==> config.mk <==
export PLATFORM = asap7
export DESIGN_NAME = apb_cmd_master
export DESIGN_NICKNAME = d
export VERILOG_FILES = /design/src/rtl/apb_cmd_master.sv
export SDC_FILE = /design/constraint.sdc
export NUM_CORES = 1
export LEC_CHECK = 0
export ABC_CLOCK_PERIOD_IN_PS = 350
export BUFFER_PORTS_ARGS = -buffer_cell BUFx4_ASAP7_75t_R
export CORE_MARGIN = 3
export CORE_UTILIZATION = 50
export CORNER = WC
export DETAILED_ROUTE_END_ITERATION = 6
export GPL_TIMING_DRIVEN = 1
export PLACE_DENSITY = 0.9
export RECOVER_POWER = 50
export SKIP_CTS_REPAIR_TIMING = 1
export SLEW_MARGIN = 5
export SYNTH_ARGS = -nofsm -noshare
export SYNTH_HDL_FRONTEND = slang
export SYNTH_SLANG_ARGS = --single-unit
==> constraint.sdc <==
# times in ps, capacitances in fF
create_clock -name PCLK -period 350 [get_ports PCLK]
set_input_delay 52.5 -clock PCLK [delete_from_list [all_inputs] [get_ports PCLK]]
set_output_delay 52.5 -clock PCLK [all_outputs]
set_load 1 [all_outputs]
==> src/rtl/apb_cmd_master.sv <==
// apb_cmd_master: APB4 requester that turns a valid/ready command channel
// into APB SETUP/ACCESS transfers and returns read data and error status on
// a valid/ready response channel. One transfer is outstanding at a time.
//
// Optional build macro: APB_CMD_MASTER_TIMEOUT_EN
//   When defined, an ACCESS-phase watchdog aborts a transfer after
//   TIMEOUT_CYCLES wait cycles and reports it as an error response.
//   When undefined, ACCESS waits for PREADY indefinitely.
module apb_cmd_master #(
  parameter int ADDR_W         = 32,
  parameter int DATA_W         = 32,
  parameter int TIMEOUT_CYCLES = 16
) (
  input  logic                PCLK,
  input  logic                PRESETn,
  // command channel
  input  logic                cmd_valid,
  output logic                cmd_ready,
  input  logic                cmd_write,
  input  logic [ADDR_W-1:0]   cmd_addr,
  input  logic [DATA_W-1:0]   cmd_wdata,
  input  logic [DATA_W/8-1:0] cmd_strb,
  // response channel
  output logic                rsp_valid,
  input  logic                rsp_ready,
  output logic [DATA_W-1:0]   rsp_rdata,
  output logic                rsp_err,
  // APB requester port
  output logic [ADDR_W-1:0]   PADDR,
  output logic                PSELx,
  output logic                PENABLE,
  output logic                PWRITE,
  output logic [DATA_W-1:0]   PWDATA,
  output logic [DATA_W/8-1:0] PSTRB,
  input  logic                PREADY,
  input  logic [DATA_W-1:0]   PRDATA,
  input  logic                PSLVERR
);

  typedef enum logic [1:0] {
    ST_IDLE   = 2'd0,
    ST_SETUP  = 2'd1,
    ST_ACCESS = 2'd2,
    ST_RESP   = 2'd3
  } state_t;

  state_t state_reg;

`ifdef APB_CMD_MASTER_TIMEOUT_EN
  // Wide enough to hold the limit itself.
  localparam int CNT_W = $clog2(TIMEOUT_CYCLES + 1);
  localparam logic [CNT_W-1:0] CNT_LAST = CNT_W'(TIMEOUT_CYCLES - 1);

  // Number of PREADY=0 cycles seen in the current ACCESS phase.
  logic [CNT_W-1:0] timeout_cnt_reg;
`else
  // The watchdog depth only matters when the watchdog is built in.
  localparam int timeout_cycles_unused = TIMEOUT_CYCLES;
`endif

  // Transfer sequencer: every output is a register written from here, so the
  // APB and handshake signals are glitch-free and change only on PCLK rise.
  always_ff @(posedge PCLK) begin
    if (!PRESETn) begin
      state_reg <= ST_IDLE;
      cmd_ready <= 1'b0;
      rsp_valid <= 1'b0;
      rsp_rdata <= '0;
      rsp_err   <= 1'b0;
      PADDR     <= '0;
      PSELx     <= 1'b0;
      PENABLE   <= 1'b0;
      PWRITE    <= 1'b0;
      PWDATA    <= '0;
      PSTRB     <= '0;
`ifdef APB_CMD_MASTER_TIMEOUT_EN
      timeout_cnt_reg <= '0;
`endif
    end else begin
      case (state_reg)
        ST_IDLE: begin
          if (cmd_valid && cmd_ready) begin
            // The APB output registers double as the command latch. Reads
            // never expose stale write data or strobes on the bus.
            cmd_ready <= 1'b0;
            PSELx     <= 1'b1;
            PENABLE   <= 1'b0;
            PWRITE    <= cmd_write;
            PADDR     <= cmd_addr;
            PWDATA    <= cmd_write ? cmd_wdata : '0;
            PSTRB     <= cmd_write ? cmd_strb : '0;
            state_reg <= ST_SETUP;
          end else begin
            // Ready is registered: it rises one cycle after IDLE is entered.
            cmd_ready <= 1'b1;
          end
        end

        ST_SETUP: begin
          PENABLE   <= 1'b1;
          state_reg <= ST_ACCESS;
`ifdef APB_CMD_MASTER_TIMEOUT_EN
          timeout_cnt_reg <= '0;
`endif
        end

        ST_ACCESS: begin
          // PREADY has priority over the watchdog, so a slave answering on
          // the final allowed cycle still completes normally. PSLVERR only
          // has meaning alongside PREADY.
          if (PREADY) begin
            PSELx     <= 1'b0;
            PENABLE   <= 1'b0;
            rsp_valid <= 1'b1;
            rsp_rdata <= PWRITE ? '0 : PRDATA;
            rsp_err   <= PSLVERR;
            state_reg <= ST_RESP;
          end
`ifdef APB_CMD_MASTER_TIMEOUT_EN
          else if (timeout_cnt_reg == CNT_LAST) begin
            // This wait cycle brings the count to the limit: abandon the bus.
            PSELx     <= 1'b0;
            PENABLE   <= 1'b0;
            rsp_valid <= 1'b1;
            rsp_rdata <= '0;
            rsp_err   <= 1'b1;
            state_reg <= ST_RESP;
          end else begin
            timeout_cnt_reg <= timeout_cnt_reg + 1'b1;
          end
`endif
        end

        ST_RESP: begin
          // Response data stays frozen until the consumer takes it.
          if (rsp_ready) begin
            rsp_valid <= 1'b0;
            state_reg <= ST_IDLE;
          end
        end

        default: begin
          state_reg <= ST_IDLE;
        end
      endcase
    end
  end

endmodule

; After elaboration in Yosys (flattened, before gate mapping)
; Index checks and enable logic that the tools add are counted.
[totals]
ff_bits = 108
in_bits = 107
elab_cells = 44
[op_classes]
eq_ne = 6
n_mux = 16
reduce_logical = 11
[ops]
columns = operator, count
row1 = $mux W32, 2
row2 = $reduce_and A3 Y1, 4
row3 = $pmux W2 S4, 1
row4 = $mux W1, 6
row5 = $mux W2, 3
row6 = $ne A2 B2 Y1 const B, 3
row7 = $eq A2 B2 Y1 const B, 2
row8 = $mux W4, 1
row9 = $pmux W1 S2, 2
row10 = $reduce_and A2 Y1, 2
row11 = $reduce_bool A2 Y1, 2
row12 = $pmux W1 S3, 1
row13 = $reduce_bool A3 Y1, 1
row14 = $eq A2 B1 Y1 const B, 1
row15 = $logic_not A2 Y1, 1
row16 = $logic_and A1 B1 Y1, 1

; Longest topological paths before layout
; Gate-level depths: netlist (run 1).
[depth]
word_depth = 3
mapped_depth = 6

; Worst setup path after synthesis (run 1)
; No wires, ideal clock.
[synth_timing]
kind = register to register
startpoint = register state_reg[0]
endpoint = register PADDR[28]
setup_ps = 8.2
arrival_time_ps = 308.3
t_required_ps = 341.8
path_slack_ps = 33.5
path_stages_with_launch = 7
n_path_buf = 3
period_less_slack_ps = 316.5
path_cell_list = DFFHQNx1 -> BUFx6f -> NAND3x2 -> NOR2x2 -> BUFx3 -> OA211x2 -> BUFx3
[synth_between]
elab_chain_cells = 2
[synth_lines]
columns = item, line
row1 = start: declaration, 47  ; state_t state_reg;
row2 = start signal: assignment, 65  ; state_reg <= ST_IDLE;
row3 = start signal: assignment, 92  ; state_reg <= ST_SETUP;
row4 = start signal: assignment, 101  ; state_reg <= ST_ACCESS;
row5 = $logic_not A2 Y1, 80  ; case (state_reg)
row6 = $reduce_and A2 Y1 (no source line), n/a
row7 = end signal: assignment, 89  ; PADDR <= cmd_addr;
row8 = end: declaration, 29  ; output logic [ADDR_W-1:0] PADDR,
; No other way between the ends.
; A chain may end at the register's enable or synchronous reset.

; Worst setup path in the final report (run 1)
[layout_timing]
startpoint = register state_reg[1]
endpoint = register rsp_rdata[1]
[layout_between]
elab_chain_cells = 2
[layout_lines]
columns = item, line
row1 = $eq A2 B2 Y1, 80
row2 = $reduce_and A2 Y1 (no source line), n/a
row3 = end signal: assignment, 115  ; rsp_rdata <= PWRITE ? '0 : PRDATA;
row4 = end: declaration, 26  ; output logic [DATA_W-1:0] rsp_rdata,
; No other way between the ends.

==> reports/metrics.csv, run 1 <==
stage;metric;value;unit
place;post-DP HPWL;1710;um
timing;Final Slew Violations;0;
yosys;most frequent cell after synthesis;DFFHQNx1;
global_routing;GRT Total Usage;7.73;%
critical_path;CP arrival;457;ps
global_routing;largest net degree at the start of global routing;46;
yosys;gate count after technology mapping;603;
yosys;commonest cells in the netlist;DFFHQNx1 (108), INVx1 (107), OA211x2 (103), AO21x1 (70), AND3x1 (69);
critical_path;slowest stage delay, CP;102;ps
finish;Regs by FF count;PADDR (32), PWDATA (32), rsp_rdata (32);
place;number of port buffers;212;
clock_network;H-tree depth;3;
timing;endpoints failing hold;0;
timing;fin crit period;363;ps
yosys;syn_area_per_cell;0.121;um2
timing;Slew Limit Headroom;54.4;%
clock_network;CTS Root Cell;BUFx4;
finish;post-route core utilization;68.1;%
finish;Filler Cell Count;645;
critical_path;crit path to;rsp_rdata[1]$_SDFFE_PN0P_;
floorplan;Top Ports;213;
yosys;Synth Cell Area;72.9;um2
yosys;Synth top area share;43.2;%
critical_path;Levels on crit path;4;
outcome;status;finished, violations left;
routing;residual DRC count;0;
timing;worst-margin pin slew;146;ps
place;GPL Wtd Cong;0.563;
clock_network;clock buffer depth;2;
timing;clock skew;5.65;ps
power_and_ir_drop;VDD IR max;3.42;mV
power_and_ir_drop;Pwr per Cell Area;6830;mW/mm2
timing;fmax;2760;MHz
floorplan;core area;140;um2
floorplan;die width;18.1;um
clock_network;clk slew on worst S/H paths;47;ps
critical_path;Reg-to-Reg End;rsp_rdata[1]$_SDFFE_PN0P_;
clock_network;Num CTS Buffers;9;
yosys;largest area contributor in the netlist;DFFHQNx1;
critical_path;CP required;445;ps
hold_path;HP Class;input port to flip-flop;
yosys;Yosys warning count;1;
critical_path;Slowest-stage cell, CP;DFFHQNx2;
yosys;sequential share of the synthesized area;43.2;%
floorplan;Starting Density;52.1;%
clock_network;CTS tree;done;
critical_path;CP Class;flip-flop to flip-flop;
outcome;violated checks;negative setup slack;
yosys;Mapped Nets;710;
timing;Final setup viols;78;
timing;RSZ-0062 raised after global routing;true;
timing;Fin Hold WS;11.8;ps
run;Max-Cap Viols;0;
timing;final period utilization;104;%
critical_path;Critical path buffers and inverters;2;
floorplan;die height;18.1;um
finish;nets;868;
place;Post-Place Worst Slack;10.1;ps
critical_path;Worst Reg-to-Reg Cells;4;
finish;antenna cells;0;
critical_path;CP startpoint;state_reg[1]$_SDFFE_PN0P_;
finish;fraction of layout cells with a size suffix above 1;48.8;%
critical_path;reg2reg setup slack;-13;ps
routing;router iterations before antenna repair;4;
routing;DR vias/cell;7.11;
timing;final worst slack;-12.8;ps
global_routing;first-pass GRT wire length;3130;um
critical_path;CP Capture Type;flip-flop;
routing;DR vias;6061;
finish;Final Instance Area;95.2;um2
critical_path;sequence of cells on the critical path;BUFx3 -> NOR2x1 -> BUFx2 -> AO21x1;
place;Cell Area, Placed;91.9;um2
finish;area delta synth->final;30.7;%
critical_path;CP max FO;39;
yosys;Synth Flop Type;DFFHQNx1;
yosys;Synth area leaders;DFFHQNx1 (43%), OA211x2 (16%), AO21x1 (8.4%), AND3x1 (8.3%), INVx1 (6.4%);
critical_path;Worst path top cell family by delay;buffers and inverters;
yosys;Unique masters post-synth;21;
routing;DRT antenna net count;0;
power_and_ir_drop;Leakage Power;1500;nW
yosys;Synth async-reset ratio;0;%
power_and_ir_drop;Design Power;0.000650;W
critical_path;worst reg2reg path startpoint;state_reg[1]$_SDFFE_PN0P_;
floorplan;Die Area;327;um2
yosys;Yosys reg bits;108;
global_routing;vias in the first global route;5582;
clock_network;worst skew pair latency;96;ps
global_routing;grt ovf;0;
routing;drt total wl;2200;um
floorplan;# rows;43;
routing;Wirelength per Cell;2.58;um
clock_network;clock sink total;108;
critical_path;critical path launch point type;flip-flop;
routing;initial DRC count;218;
[final cells by class]
| type | count | area [um2] | area share, % |
|---|---|---|---|
| sequential | 108 | 31.6 | 33.1 |
| clock inverter | 1 | 0.0729 | 0.0766 |
| timing repair buffer | 242 | 25.2 | 26.5 |
| multi-input combinational | 293 | 29.1 | 30.5 |
| tap | 86 | 2.51 | 2.63 |
| clock buffer | 15 | 2.07 | 2.17 |
| inverter | 107 | 4.71 | 4.95 |
[cells in the final DEF, fill, tap and decap left out]
master	n
AND3x1	69
INVx1	106
BUFx4	221
INVx3	2
AO32x1	1
BUFx4f	2
NAND2x1	4
BUFx6f	9
AND4x1	1
OR2x2	2
DFFHQNx3	1
NOR2x2	1
BUFx24	1
BUFx10	2
DFFHQNx1	105
AO21x1	70
OA21x2	3
BUFx5	3
AOI21x1	1
AND2x2	1
NOR2x1	1
BUFx3	4
DFFHQNx2	2
NAND2x2	1
NAND3x2	1
BUFx12f	3
BUFx2	12
OA211x2	103
OR3x1	34
[stage by stage]
stage / setup TNS [ps] / std cells
after CTS: -72.2 / 843
after global placement: 0 / 827
after detailed placement: 0 / 827
final: -533 / 852
after floorplan: 0 / 603
after global routing: -1297 / 852
[how the worst min path moves through the flow]
stage | start | end | depth (start not counted) | slack [ps]
floorplan | cmd_strb[0] | PSTRB[0]$_SDFFE_PN0P_ | 2 | 84
global placement | PENABLE$_SDFFE_PN0P_ | PENABLE$_SDFFE_PN0P_ | 2 | 98
detailed placement | PENABLE$_SDFFE_PN0P_ | PENABLE$_SDFFE_PN0P_ | 2 | 99
CTS | rsp_ready | rsp_valid$_SDFFE_PN0P_ | 3 | 4
global route | cmd_wdata[7] | PWDATA[7]$_SDFFE_PN0P_ | 3 | 6
finish | cmd_wdata[7] | PWDATA[7]$_SDFFE_PN0P_ | 3 | 12
[kinds of logic after synthesis]
logic type	Yosys count	share of synthesized area, %
buf+inv	202	16.9
flops	108	43.2
compound gates	178	25.6
simple gates	115	14.3
[layer usage]
layer | track usage, % | up-vias | wire length [um]
M7 | 0 | - | 0
M6 | 0 | 0 | 0
M5 | 5.50 | 2 | 239
M4 | 6.14 | 155 | 383
M3 | 13.6 | 510 | 934
M2 | 13.3 | 3080 | 643
M1 | - | 2314 | -
[power by group]
part | internal, W | leakage [nW] | switching (W) | total (W)
registers | 0.000311 | 283 | 0.00000586 | 0.000318
logic | 0.0000851 | 1180 | 0.0000661 | 0.000152
clock network | 0.0000887 | 39.0 | 0.0000917 | 0.000180
total | 0.000485 | 1500 | 0.000164 | 0.000650
[worst min-delay path: stages]
cell and delay [ps]:
BUFx4 34, AND3x1 23, AO21x1 28
(Power assumes the default switching activity.)
==> run 2: changes to the inputs <==
--- a/config.mk
+++ b/config.mk
@@ -8,11 +8,11 @@
 export ABC_CLOCK_PERIOD_IN_PS = 350
 export BUFFER_PORTS_ARGS = -buffer_cell BUFx4_ASAP7_75t_R
 export CORE_MARGIN = 3
-export CORE_UTILIZATION = 50
+export CORE_UTILIZATION = 45
 export CORNER = WC
 export DETAILED_ROUTE_END_ITERATION = 6
 export GPL_TIMING_DRIVEN = 1
-export PLACE_DENSITY = 0.9
+export PLACE_DENSITY = 0.83
 export RECOVER_POWER = 50
 export SKIP_CTS_REPAIR_TIMING = 1
 export SLEW_MARGIN = 5
==> reports/metrics.csv, run 2 (synthesized netlist as in run 1, its figures left out) <==
stage;metric;value;unit
outcome;status;finished, violations left;
outcome;violated checks;negative setup slack;
floorplan;Die Area;351;um2
routing;router iterations before antenna repair;4;
finish;fraction of layout cells with a size suffix above 1;48.9;%
clock_network;clock buffer depth;2;
floorplan;die height;18.7;um
critical_path;worst reg2reg path startpoint;cmd_ready$_SDFFE_PN0P_;
clock_network;clk slew on worst S/H paths;44;ps
global_routing;grt M3 use;13.6;%
routing;drt total wl;2210;um
hold_path;HP Start;rsp_ready;
power_and_ir_drop;VDD IR max;2.24;mV
floorplan;die width;18.7;um
global_routing;grt ovf;0;
global_routing;GR Layer Usage M2;12.2;%
critical_path;Slowest-stage cell, CP;DFFHQNx3;
critical_path;CP Class;flip-flop to flip-flop;
timing;Fin Hold WS;8.84;ps
global_routing;first-pass GRT wire length;3180;um
routing;initial DRC count;160;
run;Max-Cap Viols;0;
routing;M3 WL;967;um
floorplan;Starting Density;46.2;%
clock_network;clock sink total;108;
power_and_ir_drop;Leakage Power;1490;nW
finish;most frequent cells in the layout;BUFx4 (221), INVx1 (106), DFFHQNx1 (105), OA211x2 (103), AO21x1 (70);
finish;antenna cells;0;
global_routing;GRT Total Usage;7.35;%
routing;DR vias/cell;6.86;
critical_path;critical path launch point type;flip-flop;
timing;Final Slew Violations;0;
timing;Final setup viols;3;
floorplan;core area;158;um2
floorplan;Top Ports;213;
global_routing;grt peak-use layer;M3;
power_and_ir_drop;Pwr per Cell Area;6670;mW/mm2
timing;Slew Limit Headroom;62.3;%
place;GPL Wtd Cong;0.569;
timing;fin crit period;352;ps
critical_path;slowest stage delay, CP;129;ps
clock_network;CTS Root Cell;BUFx4;
clock_network;worst skew pair latency;98;ps
routing;Wirelength per Cell;2.58;um
clock_network;H-tree depth;3;
hold_path;HP Class;input port to flip-flop;
critical_path;CP required;443;ps
finish;most common cell after layout, fill and taps aside;BUFx4;
finish;area delta synth->final;30.3;%
clock_network;Num CTS Buffers;9;
finish;nets;869;
critical_path;Critical path buffers and inverters;2;
critical_path;Worst path top cell family by delay;flip-flops;
finish;sequential cell area;31.6;um2
critical_path;CP Capture Type;flip-flop;
routing;M4 WL post-DR;352;um
finish;Regs by FF count;PADDR (32), PWDATA (32), rsp_rdata (32);
timing;fmax;2840;MHz
timing;RSZ-0062 raised after global routing;true;
timing;worst-margin pin slew;121;ps
finish;Filler Cell Count;757;
global_routing;M4 global-route usage;5.47;%
global_routing;largest net degree at the start of global routing;40;
global_routing;vias in the first global route;5677;
routing;DR vias;5895;
timing;endpoints failing hold;0;
timing;clock skew;8.29;ps
timing;final period utilization;101;%
timing;Sum Neg Setup Slack;-4.56;ps
timing;final worst slack;-2.49;ps
place;post-DP HPWL;1740;um
routing;DRT M2 WL;650;um
finish;area of the multi-input gates;29.1;um2
place;number of port buffers;212;
routing;DRT antenna net count;0;
routing;residual DRC count;0;
critical_path;CP max FO;37;
critical_path;CP startpoint;cmd_ready$_SDFFE_PN0P_;
clock_network;CTS tree;done;
floorplan;# rows;46;
critical_path;sequence of cells on the critical path;BUFx2 -> BUFx4f -> OR3x1 -> OA211x2;
critical_path;CP arrival;445;ps
-- run 2: cell count changes in the layout (fill, tap and decap cells not counted), sizes merged --
cell / previous run / this run
INV: 108 / 109
-- run 2: final cells by class --
cell class              instances  share of cell area [%]
flip-flops and latches        108                    33.2
repair buffers                243                    26.3
clock inverters                 2                   0.154
inverters                     107                    4.96
well taps                      92                    2.83
clock buffers                  14                    1.87
multi-input cells             293                    30.6
-- run 2: path summary, 6_finish.rpt --
path | end | slack [ps] | cells after the start
setup / recovery | PADDR[27]$_SDFFE_PN0P_ | -2 | 4
hold / removal | rsp_valid$_SDFFE_PN0P_ | 9 | 3
setup reg to reg | PADDR[27]$_SDFFE_PN0P_ | -2 | 4
hold reg to reg | PENABLE$_SDFFE_PN0P_ | 101 | 2
-- run 2: per-stage QoR --
step	setup slack [ps]	total power (W)	area (um2)	std cells	utilization [%]
floorplan	33.5	0.000425	72.9	603	-
global placement	16.2	0.000473	92.2	837	58.5
detailed placement	8.71	0.000476	92.2	837	58.5
CTS	-72.9	0.000632	94.2	853	59.7
global route	-12.1	0.000652	94.9	859	60.2
finish	-2.49	0.000634	94.9	859	60.2
-- run 2: power by group --
group          leakage [nW]  switching [W]  total [W]  internal [W]
logic                  1170      0.0000659   0.000150     0.0000828
registers               283     0.00000552   0.000317      0.000311
clock network          33.5      0.0000914   0.000166     0.0000750
-- run 2: worst register-to-register path, stage delays in order (launching register included) --
cell      delay, ps
DFFHQNx3        129
BUFx2            45
BUFx4f           57
OR3x1            64
OA211x2          54
-- run 2: metal layers --
layer	share of wire, %	vias up
M1	-	2316
M2	29	3041
M3	44	397
M4	16	139
M5	11	2
M6	0	0
M7	0	-
==> run 3: changes to the inputs <==
--- a/config.mk
+++ b/config.mk
@@ -10,10 +10,12 @@
 export CORE_MARGIN = 3
 export CORE_UTILIZATION = 45
 export CORNER = WC
+export CTS_BUF_LIST = BUFx4_ASAP7_75t_R
 export DETAILED_ROUTE_END_ITERATION = 6
 export GPL_TIMING_DRIVEN = 1
-export PLACE_DENSITY = 0.83
+export PLACE_DENSITY_LB_ADDON = 0.25
 export RECOVER_POWER = 50
+export SETUP_SLACK_MARGIN = 30.0
 export SKIP_CTS_REPAIR_TIMING = 1
 export SLEW_MARGIN = 5
 export SYNTH_ARGS = -nofsm -noshare
==> reports/metrics.csv, run 3 (synthesized netlist as in run 1, its figures left out) <==
stage;metric;value;unit
floorplan;Starting Density;46.2;%
global_routing;GR Layer Usage M2;12.9;%
global_routing;grt ovf;0;
finish;fraction of layout cells with a size suffix above 1;51.3;%
clock_network;CTS tree;done;
timing;Final Slew Violations;0;
clock_network;clock buffer depth;2;
routing;DRT antenna net count;0;
timing;Sum Neg Setup Slack;-5.29;ps
timing;endpoints failing hold;0;
critical_path;CP arrival;303;ps
finish;area delta synth->final;38.8;%
critical_path;CP Capture Type;output port;
global_routing;GRT Total Usage;7.29;%
global_routing;largest net degree at the start of global routing;40;
clock_network;Num CTS Buffers;9;
critical_path;CP Class;flip-flop to output port;
floorplan;Top Ports;213;
floorplan;die height;18.7;um
floorplan;Die Area;351;um2
outcome;violated checks;negative setup slack;
finish;Filler Cell Count;819;
floorplan;die width;18.7;um
critical_path;CP max FO;6;
finish;post-route core utilization;64.1;%
clock_network;H-tree depth;3;
floorplan;core area;158;um2
run;Max-Cap Viols;0;
clock_network;worst skew pair latency;96;ps
finish;antenna cells;0;
routing;drt total wl;2400;um
routing;router iterations before antenna repair;4;
timing;Final setup viols;1;
routing;initial DRC count;192;
place;number of port buffers;212;
power_and_ir_drop;Design Power;0.000648;W
timing;fmax;2810;MHz
power_and_ir_drop;VDD IR max;2.25;mV
timing;RSZ-0062 raised after global routing;true;
hold_path;HP Class;input port to flip-flop;
global_routing;vias in the first global route;5603;
place;placed cell count;832;
timing;clock skew;6.56;ps
finish;Cell Count, Final, Fillers Out;895;
clock_network;clk slew on worst S/H paths;47;ps
place;post-DP HPWL;1690;um
outcome;status;finished, violations left;
power_and_ir_drop;Leakage Power;1640;nW
floorplan;# rows;46;
clock_network;CTS Root Cell;BUFx4;
timing;Slew Limit Headroom;61.1;%
critical_path;critical path launch point type;flip-flop;
global_routing;grt M3 use;12.3;%
critical_path;CP required;298;ps
routing;Wirelength per Cell;2.68;um
timing;fin crit period;355;ps
finish;most frequent cells in the layout;BUFx4 (223), DFFHQNx1 (105), INVx1 (105), OA211x2 (103), AO21x1 (70);
global_routing;first-pass GRT wire length;3170;um
routing;DR vias/cell;7.04;
routing;DR vias;6303;
routing;residual DRC count;0;
global_routing;M4 global-route usage;5.92;%
finish;nets;905;
power_and_ir_drop;Pwr per Cell Area;6410;mW/mm2
clock_network;clock sink total;108;
finish;most common cell after layout, fill and taps aside;BUFx4;
timing;worst-margin pin slew;124;ps
timing;final period utilization;102;%
finish;Regs by FF count;PADDR (32), PWDATA (32), rsp_rdata (32);
global_routing;grt peak-use layer;M2;
timing;final worst slack;-5.29;ps
place;GPL Wtd Cong;0.558;
==> run 3: changes by cell type in the layout (fill, tap and decap cells not counted), moves of 2 or more <==
cell and delta:
BUFx3 +2, INVx2 +2, BUFx6f +18, BUFx4 +2
BUFx12f +12, NOR2x2 +2, BUFx4f -2
==> run 3: through the flow <==
stage          instance area (um2)  hold WS (ps)  worst slack [ps]
2_1_floorplan                 72.9          83.7              33.5
3_3_place_gp                  92.1          98.3              20.4
3_5_place_dp                  92.1          97.3              11.0
4_1_cts                       93.7          8.05             -70.0
5_1_grt                        101          2.69             -17.4
6_report                       101          12.1             -5.29
==> run 3: critical path: stages, from the launching register on <==
cell	delay, ps
DFFHQNx3	135
BUFx12f	40
INVx3	10
BUFx6f	21
==> run 3: final timing paths <==
kind	from	end	slack (ps)	cells past startpoint
worst min register to register	PENABLE$_SDFFE_PN0P_	PENABLE$_SDFFE_PN0P_	99	2
worst max register to register	state_reg[0]$_SDFFE_PN0P_	PWDATA[17]$_SDFFE_PN0P_	0.7	6
worst max-delay path	cmd_ready$_SDFFE_PN0P_	cmd_ready	-5	3
worst min-delay path	PRDATA[7]	rsp_rdata[7]$_SDFFE_PN0P_	12	3
==> run 3: final cells by class <==
type	instances	area, um2	share of cell area (%)
Multi-Input combinational cell	295	29.4	29.1
Clock inverter	4	0.335	0.332
Tap cell	92	2.68	2.65
Timing Repair Buffer	277	31.1	30.8
Sequential cell	108	31.6	31.2
Clock buffer	12	1.22	1.21
Inverter	107	4.72	4.67
==> run 3: layer usage <==
| metal | vias to the layer above | wire, um |
|---|---|---|
| M7 | - | 0 |
| M6 | 0 | 0 |
| M5 | 0 | 264 |
| M4 | 138 | 398 |
| M3 | 502 | 996 |
| M2 | 3272 | 742 |
| M1 | 2391 | - |
==> run 3: report_power, final <==
group / leakage, nW / internal [W] / switching (W) / total [W]
registers: 283 / 0.000311 / 0.00000565 / 0.000317
clock network: 25.1 / 0.0000529 / 0.0000943 / 0.000147
logic: 1330 / 0.000107 / 0.0000749 / 0.000183
total: 1640 / 0.000471 / 0.000175 / 0.000648
